**config.mk**
```make
export PLATFORM = asap7
export DESIGN_NAME = conv_row_writer
export DESIGN_NICKNAME = d
export VERILOG_FILES = /design/src/rtl/conv_pkg.sv /design/src/rtl/tap_popcount.sv /design/src/rtl/conv_row_writer.sv
export SDC_FILE = /design/constraint.sdc
export NUM_CORES = 1
export LEC_CHECK = 0
export BUFFER_PORTS_ARGS = -buffer_cell BUFx4_ASAP7_75t_R
export CAP_MARGIN = 25
export CORE_MARGIN = 0.5
export CORE_UTILIZATION = 45
export CORNER = TC
export CTS_CLUSTER_SIZE = 8
export DETAILED_ROUTE_END_ITERATION = 10
export GPL_TIMING_DRIVEN = 0
export PLACE_DENSITY = 0.77
export SLEW_MARGIN = 0
export SYNTH_ARGS = -nofsm -noshare
export SYNTH_HDL_FRONTEND = slang
export SYNTH_SLANG_ARGS = --single-unit
```
**constraint.sdc**
```tcl
# times in ps, capacitances in fF
create_clock -name clock -period 350 [get_ports clock]
set_input_delay 17.5 -clock clock [delete_from_list [all_inputs] [get_ports clock]]
set_output_delay 17.5 -clock clock [all_outputs]
set_load 5 [all_outputs]
```
**src/rtl/conv_pkg.sv**
```systemverilog
// Shared constants for the binary convolution datapath (conv_module array and its back end).
package conv_pkg;

    localparam int unsigned NUM_TAPS   = 9;
    localparam int unsigned WORD_W     = 16;
    localparam int unsigned ADDR_W     = 12;
    localparam int unsigned IDX_W      = 4;
    localparam int unsigned NEG_THRESH = NUM_TAPS / 2;

    // Width needed to hold a count of 0..taps.
    function automatic int unsigned cnt_width(input int unsigned taps);
        return $clog2(taps + 1);
    endfunction

endpackage

```
**src/rtl/tap_popcount.sv**
```systemverilog
// Combinational population count of the per-tap negative flags.
module tap_popcount
    import conv_pkg::*;
#(
    parameter int unsigned N_TAPS = NUM_TAPS,
    parameter int unsigned CNT_W  = cnt_width(NUM_TAPS)
) (
    input  logic [N_TAPS-1:0] flags,
    output logic [CNT_W-1:0]  count
);

    always_comb begin
        count = '0;
        for (int unsigned i = 0; i < N_TAPS; i++) begin
            count = count + CNT_W'(flags[i]);
        end
    end

endmodule

```
**src/rtl/conv_row_writer.sv**
```systemverilog
// Thresholds per-pixel negative counts into output bits, packs them into row words
// and writes each completed row to the output SRAM.
module conv_row_writer #(
    parameter int unsigned       NUM_TAPS  = conv_pkg::NUM_TAPS,
    parameter int unsigned       WORD_W    = conv_pkg::WORD_W,
    parameter int unsigned       ADDR_W    = conv_pkg::ADDR_W,
    parameter int unsigned       IDX_W     = conv_pkg::IDX_W,
    parameter logic [ADDR_W-1:0] BASE_ADDR = '0
) (
    input  logic                clock,
    input  logic                reset,
    input  logic                pix_valid,
    input  logic [NUM_TAPS-1:0] neg_flags,
    input  logic [IDX_W-1:0]    idx_in,
    input  logic                row_last,
    input  logic                frame_last,
    input  logic                addr_clear,
    output logic                sram_write_enable,
    output logic [ADDR_W-1:0]   sram_write_address,
    output logic [WORD_W-1:0]   sram_write_data,
    output logic                frame_done,
    output logic                idx_err
);

    localparam int unsigned CNT_W  = conv_pkg::cnt_width(NUM_TAPS);
    localparam int unsigned THRESH = NUM_TAPS / 2;

    logic [CNT_W-1:0]  pop_cnt;
    logic [CNT_W-1:0]  s1_cnt;
    logic              s1_valid;
    logic              s1_row_last;
    logic              s1_frame_last;
    logic [IDX_W-1:0]  s1_idx;

    logic              s1_bit;
    logic              s1_idx_ok;
    logic              s1_row_end;
    logic [WORD_W-1:0] merged;

    logic [WORD_W-1:0] row_reg;
    logic [ADDR_W-1:0] addr_cnt;
    logic              w_valid;
    logic              w_frame;
    logic [WORD_W-1:0] w_data;
    logic [ADDR_W-1:0] w_addr;

    tap_popcount #(
        .N_TAPS(NUM_TAPS),
        .CNT_W (CNT_W)
    ) u_popcount (
        .flags(neg_flags),
        .count(pop_cnt)
    );

    // Merged word bypasses the current pixel's bit so a row can close on the same edge.
    always_comb begin
        s1_bit     = (32'(s1_cnt) <= THRESH);
        s1_idx_ok  = (32'(s1_idx) < WORD_W);
        s1_row_end = s1_valid && s1_row_last;
        merged     = row_reg;
        if (s1_valid && s1_idx_ok) begin
            merged[s1_idx] = s1_bit;
        end
    end

    always_ff @(posedge clock) begin
        if (!reset) begin
            s1_valid      <= 1'b0;
            s1_cnt        <= '0;
            s1_idx        <= '0;
            s1_row_last   <= 1'b0;
            s1_frame_last <= 1'b0;
        end else begin
            s1_valid      <= pix_valid;
            s1_cnt        <= pop_cnt;
            s1_idx        <= idx_in;
            s1_row_last   <= pix_valid && row_last;
            s1_frame_last <= pix_valid && row_last && frame_last;
        end
    end

    always_ff @(posedge clock) begin
        if (!reset) begin
            row_reg  <= '0;
            addr_cnt <= BASE_ADDR;
            w_valid  <= 1'b0;
            w_frame  <= 1'b0;
            w_data   <= '0;
            w_addr   <= '0;
            idx_err  <= 1'b0;
        end else begin
            w_valid <= s1_row_end;
            if (s1_valid && !s1_idx_ok) begin
                idx_err <= 1'b1;
            end
            if (s1_row_end) begin
                row_reg <= '0;
                w_data  <= merged;
                w_addr  <= addr_cnt;
                w_frame <= s1_frame_last;
            end else begin
                row_reg <= merged;
            end
            // A clear coinciding with a row write lets that write keep the old address.
            if (addr_clear) begin
                addr_cnt <= BASE_ADDR;
            end else if (s1_row_end) begin
                addr_cnt <= addr_cnt + ADDR_W'(1);
            end
        end
    end

    always_ff @(posedge clock) begin
        if (!reset) begin
            sram_write_enable  <= 1'b0;
            sram_write_address <= '0;
            sram_write_data    <= '0;
            frame_done         <= 1'b0;
        end else begin
            sram_write_enable <= w_valid;
            frame_done        <= w_valid && w_frame;
            if (w_valid) begin
                sram_write_address <= w_addr;
                sram_write_data    <= w_data;
            end
        end
    end

endmodule
```
==> results of run 1 <==
==> worst max-delay path by stage <==
| stage | to | slack (ps) | depth (start not counted) |
|---|---|---|---|
| floorplan | s1_cnt[2] | -29 | 11 |
| global placement | s1_cnt[2] | -66 | 12 |
| detailed placement | s1_cnt[2] | -72 | 12 |
| CTS | s1_cnt[2] | 2 | 12 |
| global route | s1_cnt[2] | -0.08 | 12 |
| finish | s1_cnt[2] | 17 | 12 |
==> layout by cell type (no fill, tap or decap), types with 6 or more instances in the layout <==
cell and instances:
DFFHQNx1 99, INVx1 79, BUFx4 57, NAND2x1 56, BUFx2 48, OA211x2 45, AND2x2 28, OA21x2 19
NOR2x1 16, AO21x1 13, AND3x1 13, OR3x1 9, AO32x1 9, OR5x1 8, OAI21x1 7, OR2x2 6
==> cells by family after synthesis <==
kind of cell,after synthesis,synth area share [%]
other cells,1,0.07205
simple gates,146,21.71
fa+ha+maj,4,1.345
compound gates,99,18.42
buf+inv,109,9.318
xor+xnor,6,1.585
flops,99,47.55
==> metal layers <==
metal	part of all wire (%)	vias up	GRT usage, %
M3	49	166	15.12
M7	0	-	0
M4	7.0	28	2.211
M5	2.2	0	2.547
M6	0	0	0
M1	-	1672	-
M2	42	2057	17.87
==> power by group through the flow <==
stage,Clock (mW),Combinational (mW),Sequential (mW)
6_report,0.178,0.0783,0.348
5_1_grt,0.190,0.0826,0.348
4_1_cts,0.179,0.0756,0.348
3_5_place_dp,0,0.0722,0.363
3_3_place_gp,0,0.0712,0.362
2_1_floorplan,0,0.0575,0.362
==> synthesized netlist by cell type (all sizes together), types with 3 or more instances <==
cell type | instances | area share (%)
FA | 4 | 1.3
OR3 | 9 | 1.3
AND4 | 3 | 0.50
NOR2 | 16 | 2.3
OR4 | 4 | 0.67
OR5 | 8 | 1.5
AO32 | 9 | 1.7
AND2 | 28 | 4.0
INV | 79 | 5.7
AO21 | 13 | 1.9
NAND2 | 56 | 8.1
AND3 | 14 | 2.0
XNOR2 | 4 | 1.1
OR2 | 6 | 0.86
OA211 | 45 | 8.6
DFFHQN | 99 | 48
BUF | 30 | 3.6
OAI21 | 7 | 1.3
OA21 | 19 | 3.2
==> what timing repair did <==
action,4_1_cts,5_1_grt
endpoints found under the setup margin,0,3
hold endpoints to repair,9,1
hold buffers,18,1
setup buffers,0,2
gates resized for setup,0,0
==> area by class of cell <==
cell class	instances	area (um^2)	share of cell area (%)
inverters	79	3.455	4.853
multi-input cells	255	26.14	36.71
repair buffers	69	6.459	9.070
tie cells	1	0.04374	0.06143
clock inverters	5	0.4374	0.6143
plain buffers	30	2.202	3.092
clock buffers	11	1.152	1.618
well taps	84	2.449	3.440
flip-flops and latches	99	28.87	40.54
==> critical path, delay by kind of cell <==
family / cells / cell delay, ps
xor gates and xnor gates: 1 / 35
buffers and inverters: 4 / 75
AOI/OAI and AO/OA: 1 / 16
and+or+nand+nor: 2 / 59
adders and majority gates: 4 / 183
==> impl_metrics.env, run 1 <==
export IMPL_status="finished, final reports clean"
export IMPL_total_power_uw=603.7
export IMPL_grt_max_degree=17
export IMPL_drive_gt1_share_pct=40.44
export IMPL_placed_cell_area_um2=68.06
export IMPL_wl_m2_um=401
export IMPL_worstSetupPathType="in -> reg"
export IMPL_hp_class="in -> reg"
export IMPL_m4_length_um=67
export IMPL_wirelength_um=955
export IMPL_hold_path_depth=4
export IMPL_root_buffer="BUFx4"
export IMPL_hold_start="neg_flags[1]"
export IMPL_first_pass_iters=3
export IMPL_fin_skew_ps=5.051
export IMPL_synth_seq_cells=99
export IMPL_syn_instance_count=464
export IMPL_max_cap_violations=0
export IMPL_p_leak_nw=70.10
export IMPL_syn_area_per_cell_um2=0.1308
export IMPL_timing_final_ws_setup_ps=16.80
export IMPL_syn_area_um2=60.71
export IMPL_cts_tree="built"
export IMPL_synth_fp_nets=487
export IMPL_dieWidth_um=12.62
export IMPL_hold_violations=0
export IMPL_r2r_end="row_reg[5]"
export IMPL_ys_types=28
export IMPL_wl_m3_um=464
export IMPL_cts_inserted_buffers=9
export IMPL_postRouteAntennaNets=0
export IMPL_worst_pin_slew_ps=66.68
export IMPL_clock_latency_ps=66
export IMPL_internal_power_uw=445.6
export IMPL_fillers=638
export IMPL_yosys_most_used_dff="DFFHQNx1"
export IMPL_maxSlewViolCount=0
export IMPL_dp_cells=596
export IMPL_clock_sinks=99
export IMPL_max_freq_ghz=3.001
export IMPL_hpwl_um=731.5
export IMPL_vias_per_cell=6.197
export IMPL_wl_per_cell_um=1.509
export IMPL_ys_warn_count=1
export IMPL_setup_viol=0
export IMPL_grt_usage_pct=7.721
export IMPL_pwr_share_comb_pct=13.0
export IMPL_r2r_slack_ps=61
export IMPL_grt_pass1_wl_um=1614
export IMPL_drt_iter0_drc=84
export IMPL_design_area_um2=71.21
export IMPL_portBuffers=48
export IMPL_switchingPower_uw=158.0
export IMPL_start_kind="primary input"
export IMPL_cp_arrival_ps=387
export IMPL_power_density_nw_per_um2=8478
export IMPL_max_slew_margin_pct=79.16
export IMPL_htreeDepth=3
export IMPL_ios=50
export IMPL_required_ps=404
export IMPL_fin_setup_tns_ps=0
export IMPL_cp_max_fo=3
export IMPL_finalCritPeriodShare_pct=95.20
export IMPL_critical_path_startpoint="neg_flags[1]"
export IMPL_start_util_pct=46.33
export IMPL_core_area_um2=131.0
export IMPL_endpoint_kind="register"
export IMPL_p_seq_share_pct=57.6
export IMPL_fp_dieH_um=12.62
export IMPL_swShare_pct=26.17
export IMPL_drc=0
export IMPL_yosysSeqAreaShare_pct=47.55
export IMPL_clkPwrFrac_pct=29.4
export IMPL_num_antenna_cells=0
export IMPL_place_congestion=0.5481
export IMPL_fp_row_count=42
export IMPL_slowest_delay_ps=52
export IMPL_final_util_pct=54.34
export IMPL_vias=3923
export IMPL_path_clk_slew_ps=30
export IMPL_cp_cell_sequence="BUFx4 > XOR2x2 > FAx1 > INVx1 > FAx1 > INVx1 > FAx1 > INVx1 > AND2x2 > FAx1 > AND4x1 > AO21x1"
export IMPL_pre_cts_ws_ps=-72.13
export IMPL_reg2reg_from="s1_valid"
export IMPL_min_to="s1_cnt[3]"
export IMPL_slowest_stage="FAx1"
export IMPL_crit_top_cell="FAx1"
export IMPL_fin_worst_hold_slack_ps=3.835
export IMPL_grt_pass1_vias=3689
export IMPL_syn_to_final_growth_pct=17.29
export IMPL_reg2reg_depth=6
export IMPL_async_flop_share_pct=0
export IMPL_min_period_ps=333.2
export IMPL_grt_overflow=0
export IMPL_nNetsFinal=567
export IMPL_dieArea_um2=159.1
export IMPL_ir_worst_vdd_v=0.002876
export IMPL_cts_max_path_buffers=2
export IMPL_final_cells=633
No activity file was read; power rests on OpenSTA's default activity.
==> run 2, diff against run 1 <==
--- a/config.mk
+++ b/config.mk
@@ -13,7 +13,7 @@
 export CTS_CLUSTER_SIZE = 8
 export DETAILED_ROUTE_END_ITERATION = 10
 export GPL_TIMING_DRIVEN = 0
-export PLACE_DENSITY = 0.77
+export PLACE_DENSITY = 0.75
 export SLEW_MARGIN = 0
 export SYNTH_ARGS = -nofsm -noshare
 export SYNTH_HDL_FRONTEND = slang
==> constraint.sdc (replaced) <==
# times in ps, capacitances in fF
create_clock -name clock -period 340 [get_ports clock]
set_input_delay 17 -clock clock [delete_from_list [all_inputs] [get_ports clock]]
set_output_delay 17 -clock clock [all_outputs]
set_load 5 [all_outputs]
==> run 2 against run 1 <==
Effect of this change:
- die area is the same
- clock skew fell by 0.28 ps
- total power is 4.2% higher
- register-to-register slack lost 12 ps
- sequential share of layout area barely moved
- non-clock buffer count is 2 lower
- utilization barely moved
- final area barely moved
- wire length increased by 1.2%
- largest cell class unchanged
- highest routed layer unchanged
==> impl_metrics.env, run 2 (synthesized netlist as in run 1, its figures left out) <==
export IMPL_vias_per_cell=6.261
export IMPL_pwr_share_comb_pct=12.6
export IMPL_clock_latency_ps=66
export IMPL_clock_sinks=99
export IMPL_drive_gt1_share_pct=40.22
export IMPL_p_leak_nw=70.18
export IMPL_wirelength_um=966
export IMPL_start_util_pct=46.33
export IMPL_worstSetupPathType="in -> reg"
export IMPL_cts_inserted_buffers=9
export IMPL_min_period_ps=329.1
export IMPL_ios=50
export IMPL_rsz0062_at_grt="no"
export IMPL_total_power_uw=629.0
export IMPL_fp_row_count=42
export IMPL_root_buffer="BUFx4"
export IMPL_power_density_nw_per_um2=8837
export IMPL_max_slew_margin_pct=78.03
export IMPL_final_common_cell="DFFHQNx1"
export IMPL_fp_dieH_um=12.62
export IMPL_htreeDepth=3
export IMPL_slowest_stage="FAx1"
export IMPL_wl_m2_um=416
export IMPL_endpoint_kind="register"
export IMPL_slowest_delay_ps=56
export IMPL_swShare_pct=25.85
export IMPL_switchingPower_uw=162.6
export IMPL_crit_top_cell="FAx1"
export IMPL_required_ps=394
export IMPL_final_cells=631
export IMPL_grt_max_degree=17
export IMPL_grt_usage_pct=7.994
export IMPL_status="finished, final reports clean"
export IMPL_reg2reg_from="s1_valid"
export IMPL_p_seq_share_pct=56.9
export IMPL_clkPwrFrac_pct=30.5
export IMPL_portBuffers=48
export IMPL_core_area_um2=131.0
export IMPL_dieWidth_um=12.62
export IMPL_grt_pass1_wl_um=1663
export IMPL_setup_viol=0
export IMPL_finalCritPeriodShare_pct=96.81
export IMPL_cp_cell_sequence="BUFx4 > XOR2x2 > FAx1 > INVx1 > FAx1 > INVx1 > FAx1 > INVx1 > AND2x2 > FAx1 > AND4x1 > AO21x1"
export IMPL_min_to="s1_cnt[1]"
export IMPL_fin_skew_ps=4.771
export IMPL_hp_class="in -> reg"
export IMPL_dp_cells=596
export IMPL_wl_m3_um=464
export IMPL_max_cap_violations=0
export IMPL_hold_violations=0
export IMPL_cp_max_fo=2
export IMPL_nNetsFinal=565
export IMPL_hold_path_depth=3
export IMPL_num_antenna_cells=0
export IMPL_syn_to_final_growth_pct=17.24
export IMPL_r2r_slack_ps=49
export IMPL_postRouteAntennaNets=0
export IMPL_reg2reg_depth=6
export IMPL_ir_worst_vdd_v=0.002841
export IMPL_final_cell_mix="DFFHQNx1, INVx1, BUFx4, NAND2x1, BUFx2"
export IMPL_cts_max_path_buffers=2
export IMPL_drc=0
export IMPL_maxSlewViolCount=0
export IMPL_path_clk_slew_ps=29
export IMPL_hpwl_um=740.7
export IMPL_top_layer="M5"
export IMPL_start_kind="primary input"
export IMPL_internal_power_uw=466.4
export IMPL_max_freq_ghz=3.038
export IMPL_critical_path_startpoint="neg_flags[1]"
export IMPL_cts_tree="built"
export IMPL_grt_pass1_vias=3679
export IMPL_dieArea_um2=159.1
export IMPL_worst_pin_slew_ps=70.32
export IMPL_vias=3951
export IMPL_m4_length_um=63
export IMPL_hold_start="reset"
export IMPL_place_congestion=0.5449
export IMPL_first_pass_iters=4
export IMPL_wl_per_cell_um=1.531
export IMPL_r2r_end="row_reg[5]"
export IMPL_drt_iter0_drc=91
export IMPL_grt_overflow=0
export IMPL_cp_arrival_ps=383
export IMPL_cts_resized_gates=0
run 2: cell count changes in the layout (fill, tap and decap cells not counted):
cell    change
INVx3       -2
BUFx10      +1
BUFx2       -1
BUFx4f      -1
INVx5       +1
run 2: power by group through the flow:
stage / Combinational [mW] / Clock, mW / Sequential (mW)
after global routing: 0.0830 / 0.205 / 0.358
after detailed placement: 0.0744 / 0 / 0.373
after floorplan: 0.0592 / 0 / 0.373
after global placement: 0.0734 / 0 / 0.373
after CTS: 0.0793 / 0.195 / 0.358
final: 0.0791 / 0.192 / 0.358
run 2: how the worst max path moves through the flow:
stage                end  slack (ps)  cells past startpoint
2_1_floorplan  s1_cnt[2]         -38                     11
3_3_place_gp   s1_cnt[2]         -76                     12
3_5_place_dp   s1_cnt[2]         -84                     12
4_1_cts        s1_cnt[2]           4                     12
5_1_grt        s1_cnt[2]         0.2                     12
6_report       s1_cnt[2]          11                     12
run 2: per-stage QoR:
| stage | TNS [ps] | instance area (um^2) | hold slack (ps) | setup WS, ps | util, % |
|---|---|---|---|---|---|
| 2_1_floorplan | -86.31 | 60.71 | 20.35 | -38.29 | - |
| 3_3_place_gp | -213.9 | 68.06 | 46.74 | -75.95 | 51.94 |
| 3_5_place_dp | -244.8 | 68.06 | 47.12 | -83.57 | 51.94 |
| 4_1_cts | 0 | 71.18 | 0.02220 | 4.147 | 54.32 |
| 5_1_grt | 0 | 71.18 | 0.4539 | 0.2386 | 54.32 |
| 6_report | 0 | 71.18 | 0.5203 | 10.86 | 54.32 |
run 2: cell type report:
cell class	count	area (um^2)
fill	692	59.87
sequential	99	28.87
multi-input combinational	255	26.14
timing repair buffer	67	6.313
inverter	79	3.455
tap	84	2.449
buffer	30	2.202
clock buffer	12	1.312
clock inverter	4	0.3937
tie	1	0.04374
run 2: timing repair:
action	4_1_cts	5_1_grt
setup buffers	2	0
setup endpoints to repair	1	1
pin swaps	3	4
hold buffers	17	0
endpoints found under the hold margin	9	0
run 2: worst max-delay path, delay by kind of cell:
kind | cells | cell delay [ps]
and+or+nand+nor | 2 | 60
buffers and inverters | 4 | 74
adders and majority gates | 4 | 179
AOI/OAI and AO/OA | 1 | 16
xor gates and xnor gates | 1 | 35
run 2: routing by layer:
layer  vias to the layer above  GRT usage [%]
M6                           0              0
M5                           0          2.755
M1                        1667              -
M7                           -              0
M3                         165          15.04
M4                          22          2.385
M2                        2097          19.04
